### src/rtl/cpu_pkg.sv
`default_nettype none
// ============================================================================
//  Module      : cpu_pkg
//  Description : Shared widths, opcode encodings and fetch-state type for the
//                16-bit pipelined CPU.
//  Revision    : 1.0 - initial release
// ============================================================================
package cpu_pkg;

    localparam int ADDR_W  = 16;
    localparam int INSTR_W = 16;

    // Opcode field (instr[15:12]) encodings
    localparam logic [3:0] OP_HALT  = 4'h0;
    localparam logic [3:0] OP_ANDI  = 4'h1;
    localparam logic [3:0] OP_ORI   = 4'h2;
    localparam logic [3:0] OP_BGT   = 4'h4;
    localparam logic [3:0] OP_BLT   = 4'h5;
    localparam logic [3:0] OP_BEQ   = 4'h6;
    localparam logic [3:0] OP_LBU   = 4'hA;
    localparam logic [3:0] OP_SB    = 4'hB;
    localparam logic [3:0] OP_LW    = 4'hC;
    localparam logic [3:0] OP_SW    = 4'hD;
    localparam logic [3:0] OP_RTYPE = 4'hF;

    // Encoding inserted into a pipeline register that carries no instruction
    localparam logic [INSTR_W-1:0] BUBBLE_WORD = 16'h0000;

    // Fetch run/halt state
    typedef enum logic [0:0] {
        FS_RUN  = 1'b0,
        FS_HALT = 1'b1
    } fetch_state_t;

endpackage
`default_nettype wire

### src/rtl/if_id_reg.sv
`default_nettype none
// ============================================================================
//  Module      : if_id_reg
//  Description : Generic pipeline register with hold enable and synchronous
//                flush. Flush wins over enable and clears the stage to zero,
//                which reads downstream as an invalid bubble.
//  Revision    : 1.0 - initial release
// ============================================================================
module if_id_reg #(
    parameter int WIDTH = 49
) (
    input  logic             clk,
    input  logic             rst,
    input  logic             en,
    input  logic             flush,
    input  logic [WIDTH-1:0] d,
    output logic [WIDTH-1:0] q
);

    logic [WIDTH-1:0] r_data;

    // Stage storage: async clear, flush to bubble, otherwise load when enabled
    always_ff @(posedge clk or posedge rst) begin
        if (rst) begin
            r_data <= '0;
        end else if (flush) begin
            r_data <= '0;
        end else if (en) begin
            r_data <= d;
        end
    end

    assign q = r_data;

endmodule
`default_nettype wire

### src/rtl/instruction_fetch_unit.sv
`default_nettype none
// ============================================================================
//  Module      : instruction_fetch_unit
//  Description : Fetch stage. Owns the PC, addresses instruction memory,
//                latches the returned word into IF/ID, and handles stall,
//                branch redirect/flush, HALT detection and fetch counting.
//  Revision    : 1.0 - initial release
// ============================================================================
module instruction_fetch_unit
    import cpu_pkg::*;
#(
    parameter logic [ADDR_W-1:0]  RESET_PC  = 16'h0000,
    parameter logic [ADDR_W-1:0]  PC_STEP   = 16'd2,
    parameter logic [INSTR_W-1:0] HALT_WORD = 16'h0000,
    parameter int                 CNT_W     = 16
) (
    input  logic               clk,
    input  logic               rst,
    input  logic               stall,
    input  logic               redirect_valid,
    input  logic [ADDR_W-1:0]  redirect_target,
    output logic [ADDR_W-1:0]  pc_out,
    input  logic [INSTR_W-1:0] instr_in,
    output logic [INSTR_W-1:0] ifid_instr,
    output logic [ADDR_W-1:0]  ifid_pc,
    output logic [ADDR_W-1:0]  ifid_pc_plus2,
    output logic               ifid_valid,
    output logic               halted,
    output logic               misalign,
    output logic [CNT_W-1:0]   fetch_count
);

    localparam int IFID_W = 1 + INSTR_W + 2 * ADDR_W;

    fetch_state_t       r_state, w_state_next;
    logic [ADDR_W-1:0]  r_pc, w_pc_next, w_pc_inc;
    logic               r_misalign, w_misalign_next;
    logic [CNT_W-1:0]   r_count;
    logic               w_load, w_flush;
    logic [IFID_W-1:0]  w_ifid_d, w_ifid_q;

    // Sequential address wraps naturally at 16 bits
    assign w_pc_inc = r_pc + PC_STEP;

    // State register, PC, sticky misalign flag and fetch counter
    always_ff @(posedge clk or posedge rst) begin
        if (rst) begin
            r_state    <= FS_RUN;
            r_pc       <= RESET_PC;
            r_misalign <= 1'b0;
            r_count    <= '0;
        end else begin
            r_state    <= w_state_next;
            r_pc       <= w_pc_next;
            r_misalign <= w_misalign_next;
            if (w_load) begin
                r_count <= r_count + {{(CNT_W-1){1'b0}}, 1'b1};
            end
        end
    end

    // Next-state decode: redirect > stall > halted > normal fetch
    always_comb begin
        w_state_next    = r_state;
        w_pc_next       = r_pc;
        w_misalign_next = r_misalign;
        w_load          = 1'b0;
        w_flush         = 1'b0;
        if (redirect_valid) begin
            // Bit 0 is dropped so fetch stays halfword aligned
            w_pc_next       = {redirect_target[ADDR_W-1:1], 1'b0};
            w_flush         = 1'b1;
            w_state_next    = FS_RUN;
            w_misalign_next = r_misalign | redirect_target[0];
        end else if (stall) begin
            w_pc_next = r_pc;
        end else if (r_state == FS_HALT) begin
            w_flush = 1'b1;
        end else begin
            w_load = 1'b1;
            if (instr_in == HALT_WORD) begin
                w_state_next = FS_HALT;
            end else begin
                w_pc_next = w_pc_inc;
            end
        end
    end

    assign w_ifid_d = {1'b1, instr_in, r_pc, w_pc_inc};

    if_id_reg #(
        .WIDTH (IFID_W)
    ) u_if_id_reg (
        .clk   (clk),
        .rst   (rst),
        .en    (w_load),
        .flush (w_flush),
        .d     (w_ifid_d),
        .q     (w_ifid_q)
    );

    assign {ifid_valid, ifid_instr, ifid_pc, ifid_pc_plus2} = w_ifid_q;

    assign pc_out      = r_pc;
    assign halted      = (r_state == FS_HALT);
    assign misalign    = r_misalign;
    assign fetch_count = r_count;

endmodule
`default_nettype wire

### config.mk
export PLATFORM = ihp-sg13g2
export DESIGN_NAME = instruction_fetch_unit
export DESIGN_NICKNAME = d
export VERILOG_FILES = /design/src/rtl/cpu_pkg.sv /design/src/rtl/if_id_reg.sv /design/src/rtl/instruction_fetch_unit.sv
export SDC_FILE = /design/constraint.sdc
export NUM_CORES = 1
export LEC_CHECK = 0
export BUFFER_PORTS_ARGS = -buffer_cell sg13g2_buf_2
export CAP_MARGIN = 10
export CORE_AREA = 18 18 143 146
export CTS_CLUSTER_DIAMETER = 40
export DETAILED_ROUTE_END_ITERATION = 10
export DIE_AREA = 0 0 161 164
export PLACE_DENSITY_LB_ADDON = 0.12
export SLEW_MARGIN = 20
export SYNTH_ARGS = -nofsm -noshare
export SYNTH_HDL_FRONTEND = slang
export SYNTH_SLANG_ARGS = --single-unit
### constraint.sdc
create_clock -name clk -period 2.3 [get_ports clk]
set_input_delay 0.345 -clock clk [delete_from_list [all_inputs] [get_ports clk]]
set_output_delay 0.345 -clock clk [all_outputs]
set_load 0.01 [all_outputs]
==> impl_metrics.ini, run 1 <==
[synthesis]
synth_area_sq_um = 6820
synth.yosys.seq_area_share_pct = 57.4
post-synth-top-area-fraction_pct = 57.4
synth_common_cells = 80 x sg13g2_dfrbpq_1, 42 x sg13g2_a22oi_1, 42 x sg13g2_inv_1, 30 x sg13g2_nand2_1, 28 x sg13g2_o21ai_1
yosys.cell_count.top_type = sg13g2_dfrbpq_1
ys.warnings.count = 1
synth_unique_cells = 27
netlist_instances = 389
synthesis.area_per_instance_sq_um = 17.5
cell_taking_the_most_area_after_synthesis = sg13g2_dfrbpq_1
synth_top_flop_cell = sg13g2_dfrbpq_1
synthTopCellsByArea = sg13g2_dfrbpq_1 57%, sg13g2_a22oi_1 6.7%, sg13g2_xnor2_1 5.1%, sg13g2_o21ai_1 3.7%, sg13g2_inv_1 3.4%
synth-seq-cells = 80

[routing]
wl_per_cell_um = 27.1
detail_route.iter0.violations = 176
first_pass_iters = 4
route.antenna.remaining_nets = 0
route.detailed.vias_per_inst = 5.84
routed-via-count = 3159
routed_wl_mm = 14.7
route.detailed.drc = 0

[critical_path]
worstRegToRegCells = 5
critPathLaunchType = flop
critical_path.reg2reg.startpoint = pc_out[2]$_DFFE_PP0P_
critical_path_required_ns = 2.51
reg2reg_to = pc_out[9]$_DFFE_PP0P_
worst-r2r-setup-slack_ns = 0.76
worstSetupPathType = flop to flop
arrival_ns = 1.74
crit_start = pc_out[2]$_DFFE_PP0P_
crit_fanout = 8
critical_path.endpoint_type = flop

[status]
result_of_the_run = complete, but fails checks
violations = fanout limit

[global_route]
grt_antenna_before_repair = 0
grt_util_metal2_pct = 18.3
grt_start_max_net_pins = 17
wire_length_of_the_first_global_routing_pass_mm = 22.7
globalRoutemetal4Util_pct = 0
globalRoutemetal3Util_pct = 13.1
grt.total_usage_pct = 7.69
global_route.peak_usage_layer = Metal2
grt_pass1_vias = 3411
grt.overflow.total = 0

[timing]
hold_viol = 0
slew-limit-headroom_pct = 79.9
post-route-period-util_pct = 66.9
drv_fanout = 1
layout_min_cycle_time_ns = 1.54
max_freq_mhz = 650
worst_hold_slack_ns = 0.208
grt_setup_unrepaired = no
finalSetupViolations = 0
tns_ns = 0
final_critical_path_setup_slack_ns = 0.762
fin_skew_ns = 0.00288
slew_viol_final = 0
timing_worst_slew_pin_value_ns = 0.504

[cts]
post_cts.resized_instances = 0
cts_tree = built
worstSkewPairLatency_ns = 0.33
numCtsBuffers = 17
cts_max_level = 4
number_of_buffers_between_clock_root_and_the_deepest_sink = 2
clkSlewWorstSetupHoldPaths_ns = 0.03
postcts_setup_bufs = 0
total_of_hold_buffers_inserted_after_clock_tree_synthesis = 0
cts_num_sinks = 80
cts_root_buffer = sg13g2_buf_4

[place]
post-place-cells = 524
dpl.hpwl_mm = 11.7
dp_worst_setup_slack_ns = 0.674
placement.io_buffers = 115
postPlaceCellArea_sq_um = 8000
gp_congestion = 0.549

[cells_and_area]
diodes = 0
post-route-util_pct = 54.1
fraction_of_final_layout_cells_sized_beyond_drive_strength_1_pct = 25.0
synthToLayoutAreaGrowth_pct = 23.0
final_cell_area_sq_um = 8390
fillerInstances = 898
post_layout_nonfiller_instances = 541
design.final.nets = 579

[floorplan]
row_count = 33
die_x_um = 161
core_sq_um = 15500
start_util_pct = 44.0
fp.dieH_um = 164
tap_cells = 0
boundaryPins = 119
fp.dieArea_sq_um = 26400

[worst_hold_path]
holdCritPathClass = primary input to flop
worst_hold_startpoint = redirect_target[1]
holdPathEnd = pc_out[1]$_DFFE_PP0P_
worstHoldPathCells = 3

[pwr]
overall_power_after_layout_mw = 3.43
total_leakage_power_nw = 485
power.density_cell_area_nw_per_um2 = 409
vdd_ir_drop_max_v = 0.00542

[flow_run]
max-cap-violations = 0
[registers in the layout, summed over array words and instances (netlist names)]
register       cells
misalign           1
halted             1
pc_out            15
fetch_count       16
u_if_id_reg.q     47
[placed cells by master (no fill, tap or decap)]
cell type,instances
sg13g2_nor3_1,10
sg13g2_and3_1,1
sg13g2_nor4_1,4
sg13g2_a21oi_1,2
sg13g2_tielo,3
sg13g2_or4_1,6
sg13g2_nand4_1,21
sg13g2_nand2_1,30
sg13g2_and2_1,2
sg13g2_or2_1,4
sg13g2_and4_1,2
sg13g2_a22oi_1,42
sg13g2_buf_8,16
sg13g2_buf_4,1
sg13g2_buf_1,44
sg13g2_nor2_1,16
sg13g2_inv_1,42
sg13g2_buf_2,115
sg13g2_or3_1,1
sg13g2_xnor2_1,24
sg13g2_a21o_1,2
sg13g2_nand2b_1,4
sg13g2_o21ai_1,28
sg13g2_xor2_1,5
sg13g2_nand3_1,21
sg13g2_nor2b_1,12
sg13g2_nor4_2,3
sg13g2_dfrbpq_1,80
[layout make-up]
cell class              count  area [sq um]  share of cell area, %
clock buffers              17           392                   4.67
inverters                  42           229                   2.72
multi-input cells         240          2470                   29.4
flip-flops and latches     80          3920                   46.7
tie cells                   3          21.8                  0.259
repair buffers            159          1360                   16.2
[worst max-delay path by stage]
stage | end | slack [ns] | depth (start not counted)
finish | pc_out[9]$_DFFE_PP0P_ | 0.76 | 5
global route | pc_out[9]$_DFFE_PP0P_ | 0.64 | 5
CTS | pc_out[9]$_DFFE_PP0P_ | 0.77 | 5
detailed placement | u_if_id_reg.q[25]$_DFFE_PP0P_ | 0.67 | 6
global placement | u_if_id_reg.q[24]$_DFFE_PP0P_ | 0.72 | 6
floorplan | fetch_count[0]$_DFFE_PP0P_ | 0.36 | 1
[routing by layer]
| metal | vias to the layer above | wire, um |
|---|---|---|
| Metal5 | - | 0 |
| Metal4 | 0 | 170 |
| Metal3 | 38 | 7130 |
| Metal2 | 1406 | 7370 |
| Metal1 | 1715 | - |
[power by group]
part	total (mW)	internal, mW	switching [mW]
combinational	0.396	0.186	0.210
sequential	2.16	2.07	0.0967
clock	0.869	0.523	0.345
total	3.43	2.78	0.651
[logic make-up after synthesis]
group	share of synthesized area, %
other cells	0.106
flops	57.4
simple gates	19.0
compound gates	11.0
buf+inv	6.28
xor+xnor	6.17
[critical path, stage by stage, from the launching register on]
cell and delay (ns):
sg13g2_dfrbpq_1 0.29, sg13g2_nand4_1 0.48, sg13g2_buf_1 0.18, sg13g2_nor3_1 0.22, sg13g2_nand4_1 0.16, sg13g2_nand4_1 0.07
No activity file was read; power rests on OpenSTA's default activity.
==> inputs of run 2 (changes only) <==
- clock period: 2.3 -> 1.4 ns (I/O delays scaled with it)
==> impl_metrics.ini, run 2 (same netlist as run 1, synthesis figures left out) <==
[cts]
post_cts.resized_instances = 0
cts_max_level = 4
total_of_hold_buffers_inserted_after_clock_tree_synthesis = 0
cts_tree = built
number_of_buffers_between_clock_root_and_the_deepest_sink = 2
worstSkewPairLatency_ns = 0.34
clkSlewWorstSetupHoldPaths_ns = 0.03
numCtsBuffers = 17
postcts_setup_bufs = 0
cts_root_buffer = sg13g2_buf_4
cts_num_sinks = 80

[timing]
timing_worst_slew_pin_value_ns = 0.339
slew_viol_final = 0
hold_viol = 0
fin_skew_ns = 0.00657
worst_hold_slack_ns = 0.0180
tns_ns = 0
final_critical_path_setup_slack_ns = 0.181
grt_setup_unrepaired = no
max_freq_mhz = 820
slew-limit-headroom_pct = 86.5
finalSetupViolations = 0
post-route-period-util_pct = 87.1
drv_fanout = 1
layout_min_cycle_time_ns = 1.22

[floorplan]
core_sq_um = 15500
fp.dieH_um = 164
fp.dieArea_sq_um = 26400
boundaryPins = 119
die_x_um = 161
row_count = 33
start_util_pct = 44.0
tap_cells = 0

[cells_and_area]
final_cell_mix = 120 x sg13g2_buf_2, 80 x sg13g2_dfrbpq_1, 58 x sg13g2_buf_1
post-route-util_pct = 55.1
synthToLayoutAreaGrowth_pct = 25.2
diodes = 0
fraction_of_final_layout_cells_sized_beyond_drive_strength_1_pct = 25.2
layout_commonest_cell = sg13g2_buf_2
largest_register_ff_count = 47
design.final.nets = 598

[status]
violations = fanout limit
result_of_the_run = complete, but fails checks

[critical_path]
critPathMaxStageDelay_ns = 0.33
worstSetupPathType = flop to flop
crit_fanout = 8
crit_buf_inv = 1
cpLargestDelayFamily = simple AND/OR/NAND/NOR gates
critical_path_required_ns = 1.61
critPathLaunchType = flop
crit_slowest_cell = sg13g2_nor4_2
worstPathCellList = nand3_1, nor4_2, buf_1, nand2_1, xnor2_1
critical_path.endpoint_type = flop
arrival_ns = 1.43

[place]
dp_worst_setup_slack_ns = 0.109
placement.io_buffers = 115
gp_congestion = 0.546
dpl.hpwl_mm = 11.9

[flow_run]
max-cap-violations = 0

[global_route]
grt_start_max_net_pins = 17
wire_length_of_the_first_global_routing_pass_mm = 23.1
grt_pass1_vias = 3452
grt.overflow.total = 0
grt_antenna_before_repair = 0
grt.total_usage_pct = 7.74

[routing]
wl_per_cell_um = 26.5
routed_wl_mm = 14.8
routed-via-count = 3270
route.antenna.remaining_nets = 0
route.detailed.drc = 0
route.detailed.vias_per_inst = 5.84
first_pass_iters = 4
detail_route.iter0.violations = 151

[worst_hold_path]
holdCritPathClass = primary input to flop

[pwr]
vdd_ir_drop_max_v = 0.00677
total_leakage_power_nw = 479
overall_power_after_layout_mw = 5.66
power.density_cell_area_nw_per_um2 = 663
## run 2: cell types whose count changed in the layout (fill, tap and decap cells not counted)
cell and delta:
sg13g2_buf_1 +14, sg13g2_buf_2 +5, sg13g2_inv_1 -1, sg13g2_inv_2 +1
## run 2: stage by stage
step / cell area (sq um) / cells
floorplan: 6840 / 391
global placement: 8150 / 543
detailed placement: 8150 / 543
CTS: 8540 / 560
global route: 8540 / 560
finish: 8540 / 560
## run 2: metal layers
metal	global-route usage, %	routed length (um)	up-vias
Metal1	-	-	1752
Metal2	18.4	7470	1494
Metal3	13.2	7290	24
Metal4	0	89	0
Metal5	0	0	-
## run 2: final cells by class
| class | instances | area, sq um |
|---|---|---|
| multi-input cells | 240 | 2470 |
| flip-flops and latches | 80 | 3920 |
| repair buffers | 178 | 1510 |
| fillers | 874 | 6970 |
| inverters | 42 | 230 |
| tie cells | 3 | 21.8 |
| clock buffers | 17 | 392 |
## run 2: path summary, 6_finish.rpt
| path | from | end | slack (ns) | depth (start not counted) |
|---|---|---|---|---|
| max in group asynchronous | rst | fetch_count[7]$_DFFE_PP0P_ | 0.88 | 4 |
| setup / recovery | fetch_count[0]$_DFFE_PP0P_ | fetch_count[7]$_DFFE_PP0P_ | 0.18 | 5 |
| hold reg to reg | fetch_count[15]$_DFFE_PP0P_ | fetch_count[15]$_DFFE_PP0P_ | 0.28 | 1 |
| setup reg to reg | fetch_count[0]$_DFFE_PP0P_ | fetch_count[7]$_DFFE_PP0P_ | 0.18 | 5 |
| min in group asynchronous | rst | fetch_count[15]$_DFFE_PP0P_ | 0.23 | 3 |
| hold / removal | redirect_valid | halted$_DFFE_PP0P_ | 0.02 | 2 |
## run 2: power breakdown
group | internal (mW) | switching (mW) | total, mW
sequential | 3.40 | 0.144 | 3.54
clock | 0.861 | 0.579 | 1.44
combinational | 0.318 | 0.366 | 0.683
total | 4.58 | 1.09 | 5.66
==> inputs of run 3 (changes only) <==
- ABC_AREA: not set -> 1
- CORE_AREA: 18 18 143 146 -> 18 18 138 141
- DIE_AREA: 0 0 161 164 -> 0 0 156 159
==> impl_metrics.ini, run 3 <==
[routing]
routed-via-count = 2925
detail_route.iter0.violations = 97
route.antenna.remaining_nets = 0
routed-wl-metal4_um = 85
routed_wl_mm = 13.9
wl_metal3_mm = 6.49
first_pass_iters = 4
wirelength_metal2_mm = 7.29
wl_per_cell_um = 24.9
route.detailed.drc = 0
route.detailed.vias_per_inst = 5.25

[global_route]
grt_start_max_net_pins = 17
grt.total_usage_pct = 7.75
grt_pass1_vias = 3163
grt.overflow.total = 0
wire_length_of_the_first_global_routing_pass_mm = 21.5
grt_antenna_before_repair = 0

[timing]
tns_ns = 0
max_freq_mhz = 749
hold_viol = 0
fin_skew_ns = 0.00322
timing_worst_slew_pin_value_ns = 0.232
finalSetupViolations = 0
worst_hold_slack_ns = 0.0332
slew_viol_final = 0
post-route-period-util_pct = 95.4
drv_fanout = 1
slew-limit-headroom_pct = 90.8
grt_setup_unrepaired = yes
layout_min_cycle_time_ns = 1.34

[critical_path]
crit_start = pc_out[2]$_DFFE_PP0P_
critPathMaxStageDelay_ns = 0.19
reg2reg_to = pc_out[15]$_DFFE_PP0P_
critPathLaunchType = flop
worstRegToRegCells = 11
worstSetupPathType = flop to flop
cpLargestDelayFamily = simple AND/OR/NAND/NOR gates
critical_path.endpoint_type = flop
critical_path.reg2reg.startpoint = pc_out[2]$_DFFE_PP0P_
worst-r2r-setup-slack_ns = 0.06
worstPathCellList = nand2_2, nor3_2, nand4_1, nor3_2, nand3_1, buf_4, nor3_2, nand3_1, nand2_1, nand2_1, nand2_1
critical_path_required_ns = 1.61
crit_slowest_cell = sg13g2_dfrbpq_2
crit_buf_inv = 1
crit_fanout = 3
arrival_ns = 1.55

[status]
violations = fanout limit
result_of_the_run = complete, but fails checks

[synthesis]
ys.warnings.count = 1
synth_unique_cells = 21
post-synth-top-area-fraction_pct = 61.7
netlist_instances = 365
parity_gate_share_of_the_synthesized_area_counting_xor_and_xnor_cells_pct = 5.72
synth_compound_area_share_pct = 10.5
cell_taking_the_most_area_after_synthesis = sg13g2_dfrbpq_1
synthesis.area_per_instance_sq_um = 17.4
synth_comb_area_leader = simple AND/OR/NAND/NOR gates
synth_simple_gate_area_share_pct = 15.2
synth-seq-cells = 80
synthTopCellsByArea = sg13g2_dfrbpq_1 62%, sg13g2_nand2_1 8.9%, sg13g2_o21ai_1 7.9%, sg13g2_inv_1 4.7%, sg13g2_xnor2_1 4.1%
synth_top_flop_cell = sg13g2_dfrbpq_1
yosys-mux-area-fraction_pct = 0
synth_common_cells = 80 x sg13g2_dfrbpq_1, 78 x sg13g2_nand2_1, 55 x sg13g2_inv_1, 55 x sg13g2_o21ai_1, 18 x sg13g2_xnor2_1
yosys.cell_count.top_type = sg13g2_dfrbpq_1
synth.yosys.seq_area_share_pct = 61.7
synth_area_sq_um = 6350

[cells_and_area]
largest_register_ff_count = 47
final_cell_mix = 123 x sg13g2_buf_2, 75 x sg13g2_dfrbpq_1, 74 x sg13g2_nand2_1
fraction_of_final_layout_cells_sized_beyond_drive_strength_1_pct = 29.4
post-route-util_pct = 57.3
layout_commonest_cell = sg13g2_buf_2
final_cell_area_sq_um = 8280
synthToLayoutAreaGrowth_pct = 30.4
design.final.nets = 580
diodes = 0

[floorplan]
fp.dieArea_sq_um = 24800
tap_cells = 0
die_x_um = 156
core_sq_um = 14500
boundaryPins = 119
fp.dieH_um = 159
start_util_pct = 43.9
row_count = 32

[worst_hold_path]
worstHoldPathCells = 2
holdPathEnd = halted$_DFFE_PP0P_
holdCritPathClass = primary input to flop
worst_hold_startpoint = stall

[cts]
worstSkewPairLatency_ns = 0.33
cts_root_buffer = sg13g2_buf_4
numCtsBuffers = 17
cts_num_sinks = 80
cts_max_level = 4
number_of_buffers_between_clock_root_and_the_deepest_sink = 2
cts_tree = built
clkSlewWorstSetupHoldPaths_ns = 0.03

[place]
postPlaceCellArea_sq_um = 7700
dpl.hpwl_mm = 11.0
gp_congestion = 0.499
placement.io_buffers = 115

[pwr]
total_leakage_power_nw = 427
overall_power_after_layout_mw = 5.68
vdd_ir_drop_max_v = 0.00772
power.density_cell_area_nw_per_um2 = 686

[flow_run]
max-cap-violations = 0
-- run 3: changes by cell type in the layout (fill, tap and decap cells not counted), moves of 12 or more --
cell / before / now
sg13g2_o21ai_1: 28 / 55
sg13g2_nand4_1: 21 / 2
sg13g2_inv_1: 41 / 53
sg13g2_a22oi_1: 42 / 10
sg13g2_nand2_1: 30 / 74
-- run 3: how the worst max path moves through the flow --
stage | endpoint | slack [ns] | cells after the start
floorplan | pc_out[15]$_DFFE_PP0P_ | -0.06 | 11
global placement | fetch_count[15]$_DFFE_PP0P_ | 0.02 | 12
detailed placement | fetch_count[15]$_DFFE_PP0P_ | -0.02 | 12
CTS | fetch_count[15]$_DFFE_PP0P_ | 0.0001 | 12
global route | u_if_id_reg.q[15]$_DFFE_PP0P_ | -0.06 | 11
finish | pc_out[15]$_DFFE_PP0P_ | 0.06 | 11
-- run 3: area by class of cell --
class | count | area, sq um
fill | 830 | 6180
multi-input combinational | 214 | 2020
timing repair buffer | 173 | 1500
clock buffer | 32 | 501
sequential | 80 | 3930
tie | 3 | 21.8
inverter | 55 | 303
-- run 3: power breakdown --
part | internal [mW] | total [mW] | switching [mW]
logic | 0.275 | 0.617 | 0.342
clock network | 0.981 | 1.60 | 0.617
registers | 3.37 | 3.46 | 0.0976
total | 4.62 | 5.68 | 1.06
-- run 3: cell families after synthesis --
kind of cell    after synthesis
buf+inv                      70
other cells                   1
compound gates               71
xor+xnor                     25
simple gates                118
flops                        80
-- run 3: per-stage QoR --
| stage | worst slack (ns) | cells |
|---|---|---|
| floorplan | -0.0615 | 367 |
| global placement | 0.0246 | 518 |
| detailed placement | -0.0163 | 518 |
| CTS | 0.000148 | 552 |
| global route | -0.0571 | 557 |
| finish | 0.0641 | 557 |
-- run 3: per-layer routing --
metal	GRT usage (%)	part of all wire, %
Metal2	18.4	53
Metal3	13.1	47
Metal4	0	0.61
Metal5	0	0.0072
-- run 3: timing repair --
action / 4_1_cts / 5_1_grt
resized for setup: 0 / 8
hold buffers: 0 / 0
setup buffers: 2 / 5
pin swaps: 1 / 7
setup endpoints to repair: 3 / 13
